[config.mk]
export PLATFORM = asap7
export DESIGN_NAME = wb_port_arbiter_flat
export DESIGN_NICKNAME = d
export VERILOG_FILES = /design/src/rtl/wb_port_arbiter_if.sv /design/src/rtl/wb_port_arbiter.sv /design/src/flat_wrapper.sv
export SDC_FILE = /design/constraint.sdc
export NUM_CORES = 1
export LEC_CHECK = 0
export BUFFER_PORTS_ARGS = -buffer_cell BUFx2_ASAP7_75t_R
export CAP_MARGIN = 0
export CORE_ASPECT_RATIO = 0.9
export CORE_UTILIZATION = 55
export CORNER = TC
export CTS_BUF_LIST = BUFx4_ASAP7_75t_R BUFx8_ASAP7_75t_R
export DETAILED_ROUTE_END_ITERATION = 16
export PLACE_DENSITY = 0.89
export SETUP_SLACK_MARGIN = 15.0
export SYNTH_ARGS = -nofsm -noshare
export SYNTH_HDL_FRONTEND = slang
export SYNTH_SLANG_ARGS = --single-unit
[constraint.sdc]
# times in ps, capacitances in fF
create_clock -name clk -period 400 [get_ports clk]
set_clock_uncertainty 15 [all_clocks]
set_input_delay 20 -clock clk [delete_from_list [all_inputs] [get_ports clk]]
set_output_delay 20 -clock clk [all_outputs]
set_load 10 [all_outputs]
[src/rtl/wb_port_arbiter_if.sv]
// Writeback port bundle: pipeline request, MDU result, regfile write
// port and exit report, shared by the arbiter and its environment.
interface wb_port_arbiter_if;
    logic        pipe_valid_i;
    logic        pipe_wen_i;
    logic [4:0]  pipe_rd_i;
    logic [63:0] pipe_wdata_i;
    logic        pipe_exit_i;
    logic [63:0] pipe_pc_i;
    logic [63:0] pipe_a0_i;
    logic        pipe_ready_o;

    logic        mdu_valid_i;
    logic [4:0]  mdu_rd_i;
    logic [63:0] mdu_wdata_i;
    logic        mdu_busy_i;
    logic        mdu_ready_o;

    logic        rf_wen_o;
    logic [4:0]  rf_rd_o;
    logic [63:0] rf_wdata_o;

    logic        exit_o;
    logic        exit_good_o;
    logic [63:0] exit_pc_o;
    logic [63:0] exit_code_o;

    modport slave (
        input  pipe_valid_i, pipe_wen_i, pipe_rd_i, pipe_wdata_i,
        input  pipe_exit_i, pipe_pc_i, pipe_a0_i,
        input  mdu_valid_i, mdu_rd_i, mdu_wdata_i, mdu_busy_i,
        output pipe_ready_o, mdu_ready_o,
        output rf_wen_o, rf_rd_o, rf_wdata_o,
        output exit_o, exit_good_o, exit_pc_o, exit_code_o
    );

    modport master (
        output pipe_valid_i, pipe_wen_i, pipe_rd_i, pipe_wdata_i,
        output pipe_exit_i, pipe_pc_i, pipe_a0_i,
        output mdu_valid_i, mdu_rd_i, mdu_wdata_i, mdu_busy_i,
        input  pipe_ready_o, mdu_ready_o,
        input  rf_wen_o, rf_rd_o, rf_wdata_o,
        input  exit_o, exit_good_o, exit_pc_o, exit_code_o
    );
endinterface

[src/rtl/wb_port_arbiter.sv]
// Regfile write-port arbiter between the in-order pipe and the MDU,
// with starvation guard and exit drain sequencing.
module wb_port_arbiter #(
    parameter int STARVE_LIMIT = 4,
    parameter int CNT_W        = 3
) (
    input  logic              clk,
    input  logic              rst,
    wb_port_arbiter_if.slave  bus
);
    typedef enum logic [1:0] {
        RUN   = 2'd0,
        DRAIN = 2'd1,
        EXIT  = 2'd2,
        HALT  = 2'd3
    } state_e;

    localparam logic [CNT_W-1:0] LIMIT = CNT_W'(STARVE_LIMIT);

    state_e           state_q, state_d;
    logic [CNT_W-1:0] starve_q, starve_d;
    logic             rf_wen_q, rf_wen_d;
    logic [4:0]       rf_rd_q, rf_rd_d;
    logic [63:0]      rf_wdata_q, rf_wdata_d;
    logic             exit_q, exit_d;
    logic             exit_good_q, exit_good_d;
    logic [63:0]      exit_pc_q, exit_pc_d;
    logic [63:0]      exit_code_q, exit_code_d;

    logic pipe_need, mdu_need, starved;
    logic pipe_gnt, mdu_gnt;

    assign pipe_need = bus.pipe_valid_i & bus.pipe_wen_i;
    assign mdu_need  = bus.mdu_valid_i;
    assign starved   = (starve_q == LIMIT);

    // Grant decision; a wen=0 pipe op never competes for the port.
    always_comb begin
        pipe_gnt = 1'b0;
        mdu_gnt  = 1'b0;
        unique case (state_q)
            RUN: begin
                pipe_gnt = bus.pipe_valid_i &
                           (~bus.pipe_wen_i | ~mdu_need | starved);
                mdu_gnt  = mdu_need & ~(pipe_gnt & bus.pipe_wen_i);
            end
            DRAIN: mdu_gnt = mdu_need;
            EXIT:  ;
            HALT:  ;
        endcase
        if (rst) begin
            pipe_gnt = 1'b0;
            mdu_gnt  = 1'b0;
        end
    end

    assign bus.pipe_ready_o = pipe_gnt;
    assign bus.mdu_ready_o  = mdu_gnt;

    // Next-state: write issue, starvation count and exit sequencing.
    always_comb begin
        state_d     = state_q;
        starve_d    = starve_q;
        rf_wen_d    = 1'b0;
        rf_rd_d     = rf_rd_q;
        rf_wdata_d  = rf_wdata_q;
        exit_d      = 1'b0;
        exit_good_d = 1'b0;
        exit_pc_d   = exit_pc_q;
        exit_code_d = exit_code_q;

        if (pipe_gnt & bus.pipe_wen_i) begin
            rf_wen_d   = (bus.pipe_rd_i != 5'd0);
            rf_rd_d    = bus.pipe_rd_i;
            rf_wdata_d = bus.pipe_wdata_i;
        end else if (mdu_gnt) begin
            rf_wen_d   = (bus.mdu_rd_i != 5'd0);
            rf_rd_d    = bus.mdu_rd_i;
            rf_wdata_d = bus.mdu_wdata_i;
        end

        if (pipe_gnt) begin
            starve_d = '0;
        end else if (state_q == RUN && pipe_need && mdu_need
                     && !starved) begin
            starve_d = starve_q + CNT_W'(1);
        end

        unique case (state_q)
            RUN: begin
                if (pipe_gnt && bus.pipe_exit_i) begin
                    exit_pc_d   = bus.pipe_pc_i;
                    exit_code_d = bus.pipe_a0_i;
                    state_d     = DRAIN;
                end
            end
            DRAIN: begin
                if (!bus.mdu_busy_i && !bus.mdu_valid_i) begin
                    state_d     = EXIT;
                    exit_d      = 1'b1;
                    exit_good_d = (exit_code_q == 64'd0);
                end
            end
            EXIT: state_d = HALT;
            HALT: state_d = HALT;
        endcase
    end

    // State and registered outputs; synchronous reset drops everything.
    always_ff @(posedge clk) begin
        if (rst) begin
            state_q     <= RUN;
            starve_q    <= '0;
            rf_wen_q    <= 1'b0;
            rf_rd_q     <= 5'd0;
            rf_wdata_q  <= 64'd0;
            exit_q      <= 1'b0;
            exit_good_q <= 1'b0;
            exit_pc_q   <= 64'd0;
            exit_code_q <= 64'd0;
        end else begin
            state_q     <= state_d;
            starve_q    <= starve_d;
            rf_wen_q    <= rf_wen_d;
            rf_rd_q     <= rf_rd_d;
            rf_wdata_q  <= rf_wdata_d;
            exit_q      <= exit_d;
            exit_good_q <= exit_good_d;
            exit_pc_q   <= exit_pc_d;
            exit_code_q <= exit_code_d;
        end
    end

    assign bus.rf_wen_o    = rf_wen_q;
    assign bus.rf_rd_o     = rf_rd_q;
    assign bus.rf_wdata_o  = rf_wdata_q;
    assign bus.exit_o      = exit_q;
    assign bus.exit_good_o = exit_good_q;
    assign bus.exit_pc_o   = exit_pc_q;
    assign bus.exit_code_o = exit_code_q;
endmodule

[src/flat_wrapper.sv]
// flat-port wrapper written by rule: the top's interface ports become plain ports
module wb_port_arbiter_flat 
#(
    parameter int STARVE_LIMIT = 4,
    parameter int CNT_W        = 3
)
  (clk, rst, bus_pipe_valid_i, bus_pipe_wen_i, bus_pipe_rd_i, bus_pipe_wdata_i, bus_pipe_exit_i, bus_pipe_pc_i, bus_pipe_a0_i, bus_mdu_valid_i, bus_mdu_rd_i, bus_mdu_wdata_i, bus_mdu_busy_i, bus_pipe_ready_o, bus_mdu_ready_o, bus_rf_wen_o, bus_rf_rd_o, bus_rf_wdata_o, bus_exit_o, bus_exit_good_o, bus_exit_pc_o, bus_exit_code_o);
  wb_port_arbiter_if bus_i ();
  input  logic clk;
  input  logic rst;
  input wire logic [$bits(bus_i.pipe_valid_i)-1:0] bus_pipe_valid_i;
  input wire logic [$bits(bus_i.pipe_wen_i)-1:0] bus_pipe_wen_i;
  input wire logic [$bits(bus_i.pipe_rd_i)-1:0] bus_pipe_rd_i;
  input wire logic [$bits(bus_i.pipe_wdata_i)-1:0] bus_pipe_wdata_i;
  input wire logic [$bits(bus_i.pipe_exit_i)-1:0] bus_pipe_exit_i;
  input wire logic [$bits(bus_i.pipe_pc_i)-1:0] bus_pipe_pc_i;
  input wire logic [$bits(bus_i.pipe_a0_i)-1:0] bus_pipe_a0_i;
  input wire logic [$bits(bus_i.mdu_valid_i)-1:0] bus_mdu_valid_i;
  input wire logic [$bits(bus_i.mdu_rd_i)-1:0] bus_mdu_rd_i;
  input wire logic [$bits(bus_i.mdu_wdata_i)-1:0] bus_mdu_wdata_i;
  input wire logic [$bits(bus_i.mdu_busy_i)-1:0] bus_mdu_busy_i;
  output wire logic [$bits(bus_i.pipe_ready_o)-1:0] bus_pipe_ready_o;
  output wire logic [$bits(bus_i.mdu_ready_o)-1:0] bus_mdu_ready_o;
  output wire logic [$bits(bus_i.rf_wen_o)-1:0] bus_rf_wen_o;
  output wire logic [$bits(bus_i.rf_rd_o)-1:0] bus_rf_rd_o;
  output wire logic [$bits(bus_i.rf_wdata_o)-1:0] bus_rf_wdata_o;
  output wire logic [$bits(bus_i.exit_o)-1:0] bus_exit_o;
  output wire logic [$bits(bus_i.exit_good_o)-1:0] bus_exit_good_o;
  output wire logic [$bits(bus_i.exit_pc_o)-1:0] bus_exit_pc_o;
  output wire logic [$bits(bus_i.exit_code_o)-1:0] bus_exit_code_o;
  assign bus_i.pipe_valid_i = bus_pipe_valid_i;
  assign bus_i.pipe_wen_i = bus_pipe_wen_i;
  assign bus_i.pipe_rd_i = bus_pipe_rd_i;
  assign bus_i.pipe_wdata_i = bus_pipe_wdata_i;
  assign bus_i.pipe_exit_i = bus_pipe_exit_i;
  assign bus_i.pipe_pc_i = bus_pipe_pc_i;
  assign bus_i.pipe_a0_i = bus_pipe_a0_i;
  assign bus_i.mdu_valid_i = bus_mdu_valid_i;
  assign bus_i.mdu_rd_i = bus_mdu_rd_i;
  assign bus_i.mdu_wdata_i = bus_mdu_wdata_i;
  assign bus_i.mdu_busy_i = bus_mdu_busy_i;
  assign bus_pipe_ready_o = bus_i.pipe_ready_o;
  assign bus_mdu_ready_o = bus_i.mdu_ready_o;
  assign bus_rf_wen_o = bus_i.rf_wen_o;
  assign bus_rf_rd_o = bus_i.rf_rd_o;
  assign bus_rf_wdata_o = bus_i.rf_wdata_o;
  assign bus_exit_o = bus_i.exit_o;
  assign bus_exit_good_o = bus_i.exit_good_o;
  assign bus_exit_pc_o = bus_i.exit_pc_o;
  assign bus_exit_code_o = bus_i.exit_code_o;
  wb_port_arbiter #(.STARVE_LIMIT(STARVE_LIMIT), .CNT_W(CNT_W)) u_core (.clk(clk), .rst(rst), .bus(bus_i));
endmodule
After elaboration in Yosys (flattened, before gate mapping)
Index checks and enable logic that the tools add are counted.

Output and inout bits: 202. Logic and storage cells: 61. Input bits: 273. Bits in registers: 205.

Bitwise gates (word level): 12. Multiplexer cells: 14. Reduce and logical (&&, ||, !) cells: 19. Equality and inequality tests: 6. $add $sub $neg: 1.

Operators by type and width (count): two-way mux 64 bit (2); logical NOT 64 bit (1); two-way mux 5 bit (2); nonzero test 5 bit (2); two-way mux 1 bit (6); one-hot mux 2 bit (3 select lines) (1); OR reduction 2 bit (3); AND 1 bit (5); logical AND 1 bit (5); inverter 1 bit (5); equality test 2 bit (second input constant) (2); two-way mux 2 bit (2); AND reduction 2 bit (2); adder 3 x 1 -> 3 bit (second input constant) (1); equality test 3 bit (second input constant) (1); logical NOT 1 bit (3); OR reduction 3 bit (1); equality test 2 x 1 -> 1 bit (second input constant) (1); logical NOT 2 bit (1); != test 2 x 1 -> 1 bit (second input constant) (1); != test 2 bit (second input constant) (1); bitwise OR 1 bit (2); one-hot mux 1 bit (2 select lines) (1); nonzero test 2 bit (1).

Depth between registers and ports, before layout
Depth after elaboration: 11. Mapped depth: 8. Depth with buffers taken out: 4.

Worst setup path before layout
Ideal clock, no wire load.

Kind: register to register. From: reg u_core.state_q[0]. To: reg u_core.exit_code_q[28] (netlist: u_core.bus.exit_code_o[28]). Period minus slack after synthesis: 269.0 ps. Buffers on the path: 3. Path slack: 131.0 ps. Stages on the path, launching flop included: 8. Required time: 364.9 ps. Setup time: 20.1 ps. Arrival: 233.9 ps. Cell sequence: DFFHQNx1 -> BUFx6f -> AND2x4 -> AND4x2 -> BUFx6f -> BUFx6f -> AO21x1 -> OA211x2.

Word-level cells in the longest chain between the ends: 5.

Ends and longest elaborated chain: start: declaration (line wb_port_arbiter.sv:20) `state_e state_q, state_d;`; start signal: assignment (line wb_port_arbiter.sv:122) `state_q <= state_d;`; logical NOT 2 bit (*) (line wb_port_arbiter.sv:41, wb_port_arbiter.sv:89); two-way mux 1 bit (line wb_port_arbiter.sv:41) `unique case (state_q)`; two-way mux 1 bit (line wb_port_arbiter.sv:51) `if (rst) begin`; logical AND 1 bit (line wb_port_arbiter.sv:91) `if (pipe_gnt && bus.pipe_exit_i) begin`; AND reduction 2 bit (no line) (*); end signal: assignment (line wb_port_arbiter.sv:130) `exit_code_q <= exit_code_d;`; end: declaration (line wb_port_arbiter.sv:28) `logic [63:0] exit_code_q, exit_code_d;`.

Mark *: on every way between the ends. The rest lies on a longest branch, timed or not. A chain may end at the register's enable or synchronous reset.

Worst setup path after layout
From: reg u_core.starve_q[0]. To: reg u_core.exit_pc_q[54] (netlist: u_core.bus.exit_pc_o[54]).

Word-level cells in the longest chain between the ends: 7.

Ends and longest elaborated chain: start: declaration (line wb_port_arbiter.sv:21) `logic [CNT_W-1:0] starve_q, starve_d;`; start signal: assignment (line wb_port_arbiter.sv:123) `starve_q <= starve_d;`; equality test 3 bit (line wb_port_arbiter.sv:35) `assign starved = (starve_q == LIMIT);`; bitwise OR 1 bit (line wb_port_arbiter.sv:44) `(~bus.pipe_wen_i | ~mdu_need | starved);`; AND 1 bit (line wb_port_arbiter.sv:43) `pipe_gnt = bus.pipe_valid_i &`; two-way mux 1 bit (line wb_port_arbiter.sv:41); two-way mux 1 bit (line wb_port_arbiter.sv:51); logical AND 1 bit (line wb_port_arbiter.sv:91); AND reduction 2 bit (no line); end signal: assignment (line wb_port_arbiter.sv:129) `exit_pc_q <= exit_pc_d;`; end: declaration (line wb_port_arbiter.sv:27) `logic [63:0] exit_pc_q, exit_pc_d;`.

No other way between the ends.

==> flow_metrics.tcl <==
set metrics [dict create \
    status "finished with violations" \
    violations "hold timing, slew limit, setup timing" \
    hold_path.class "in2reg" \
    synth.distinct_cells 29 \
    whs_ps -55.3 \
    crit_fanout 123 \
    dp_cells 1606 \
    htreeDepth 1 \
    yosys.area.top_type_share_pct 40.5 \
    async_flop_share_pct 0 \
    root_buffer "BUFx4" \
    die_h_um 17.5 \
    ys_seq_elements 205 \
    routabilityCongestion 0.600 \
    place_area_um2 177 \
    synth.net_count 1387 \
    wl_m2_mm 1.73 \
    wirelength_mm 7.13 \
    final_area_um2 237 \
    clock_latency_ps 105 \
    max_slew_margin_pct -12.9 \
    firstDrtPassIters 4 \
    arrival_ps 512 \
    ant_nets 0 \
    startpoint_type "flip-flop" \
    dpl.hpwl_mm 2.95 \
    p_leak_nw 231 \
    slew_violations 47 \
    holdPathStages 3 \
    grt_max_degree 134 \
    clock_sinks 205 \
    worst_pin_slew_ps 361 \
    clockBufferDepth 3 \
    drc_errors 0 \
    vias 18400 \
    r2r.worst_path.cells 6 \
    row_count 57 \
    layout.cells.non_filler 2374 \
    hold_violations 150 \
    synth_cells 1114 \
    tns_ps -1161 \
    nets 2519 \
    synth.most_common_cell "INVx1" \
    drt-wirelength-per-cell_um 3.00 \
    synth_area_leader_cell "DFFHQNx1" \
    ys.flop_type "DFFHQNx1" \
    synthesis.area_um2 148 \
    drv_cap 0 \
    finalSetupViolCount 53 \
    cts_resized 0 \
    m4WireLength_mm 1.40 \
    grtUsageTotal_pct 18.6 \
    rsz0062_at_grt "false" \
    grt_pass1_vias 14400 \
    grt_overflow 0 \
    ir_drop_mv 2.98 \
    drive_gt1_share_pct 68.2 \
    synth.top_cells.by_count "208 x INVx1, 205 x DFFHQNx1, 132 x OA211x2" \
    clk_pin_slew_ps 17 \
    die_area_um2 338 \
    period_share_pct 108 \
    via_per_inst 7.74 \
    worst-setup-path-type "reg2reg" \
    fin_crit_ps 433 \
    top_layer_used "M7" \
    end_kind "flip-flop" \
    fp.dieW_um 19.3 \
    ys_seq_area_share_pct 40.5 \
    tritoncts "built" \
    power-per-cell-area_mw_per_mm2 7590 \
    ys_top_cells_by_area "DFFHQNx1 41%, OA211x2 10%, OA31x2 10%, AO21x1 7.8%, INVx1 6.2%" \
    synth_area_per_cell_um2 0.132 \
    ys_warn_count 1 \
    core_area_um2 265 \
    io_pins 475 \
    drtIter0Drc 625 \
    worstPathRequired_ps 479 \
    antenna_cells 0 \
    fmax_ghz 2.31 \
    wl_m3_mm 3.34 \
    start_util_pct 55.7 \
    syn_to_final_growth_pct 60.4 \
    grt_pass1_wl_mm 7.89 \
    cts_made_buffers 25 \
    finalPower_mw 1.80 \
    io_buffers 474 \
    worst_slack_ps -33.0 \
]
==> stage by stage <==
step / utilization (%) / worst slack [ps]
floorplan: - / 131
global placement: 66.9 / 83.6
detailed placement: 66.9 / 79.7
CTS: 78.4 / 21.5
global route: 89.3 / 19.0
finish: 89.3 / -33.0
==> metal layers <==
layer	vias to the layer above	global-route usage (%)
M7	-	0
M5	12	8.67
M4	576	9.79
M6	4	0
M3	2757	36.7
M2	8911	36.4
M1	6117	-
==> area by class of cell <==
| cell class | instances | area, µm² |
|---|---|---|
| clock buffer | 38 | 5.77 |
| clock inverter | 3 | 0.496 |
| fill | 654 | 28.4 |
| inverter | 209 | 9.19 |
| multi-input combinational | 588 | 68.4 |
| sequential | 205 | 59.8 |
| tap | 114 | 3.32 |
| timing repair buffer | 1217 | 89.7 |
==> cell families after synthesis <==
logic type	Yosys count	synth area share, %
AOI/OAI and AO/OA	478	39.3
buffers and inverters	322	13.2
DFF	205	40.5
and+or+nand+nor	109	6.94
==> worst max-delay path: stages, from the launching register on <==
cell and delay [ps]:
DFFHQNx1 66, NAND2x1 31, OAI21x1 33, BUFx10 43, AO21x1 66, OA211x2 39, BUFx2 23
==> where the power goes <==
group,internal (mW),switching (mW),total [mW]
Combinational,0.259,0.327,0.587
Clock,0.275,0.246,0.521
Sequential,0.660,0.0287,0.688
Total,1.19,0.602,1.80
==> placed cells by master (no fill, tap or decap), types with 2 or more instances in the layout <==
cell type  instances
AND2x2             2
AND3x1            72
AND4x1            12
AND5x1             8
AO21x1           131
AOI21x1           70
BUFx10             2
BUFx2           1199
BUFx3              7
BUFx4             12
BUFx6f             9
BUFx8             26
DFFHQNx1         205
INVx1            207
INVx2              2
NAND2x1            4
OA211x2          132
OA21x2            73
OA31x2            69
OR3x1              3
OR5x1              2
==> state kept, by name, indices dropped and copies added, names as in the netlist <==
register                flops
u_core.bus.rf_wdata_o      64
u_core.bus.exit_pc_o       64
u_core.bus.rf_rd_o          5
u_core.state_q              2
u_core.starve_q             3
u_core.bus.exit_o           1
u_core.bus.exit_good_o      1
u_core.bus.exit_code_o     64
u_core.bus.rf_wen_o         1
==> what timing repair did <==
item / CTS / global route
endpoints found under the hold margin: 205 / 205
setup buffers: 0 / 0
hold buffers: 330 / 396
setup endpoints to repair: 0 / 1
==> path summary, 6_finish.rpt <==
check                                               start                   endpoint  slack [ps]
worst min-delay path                 bus_pipe_wdata_i[48]  u_core.bus.rf_wdata_o[48]         -55
worst max register to register         u_core.starve_q[0]   u_core.bus.exit_pc_o[54]         -33
worst min register to register  u_core.bus.rf_wdata_o[59]  u_core.bus.rf_wdata_o[59]          62
worst max-delay path                   u_core.starve_q[0]   u_core.bus.exit_pc_o[54]         -33
(Power assumes the default switching activity.)
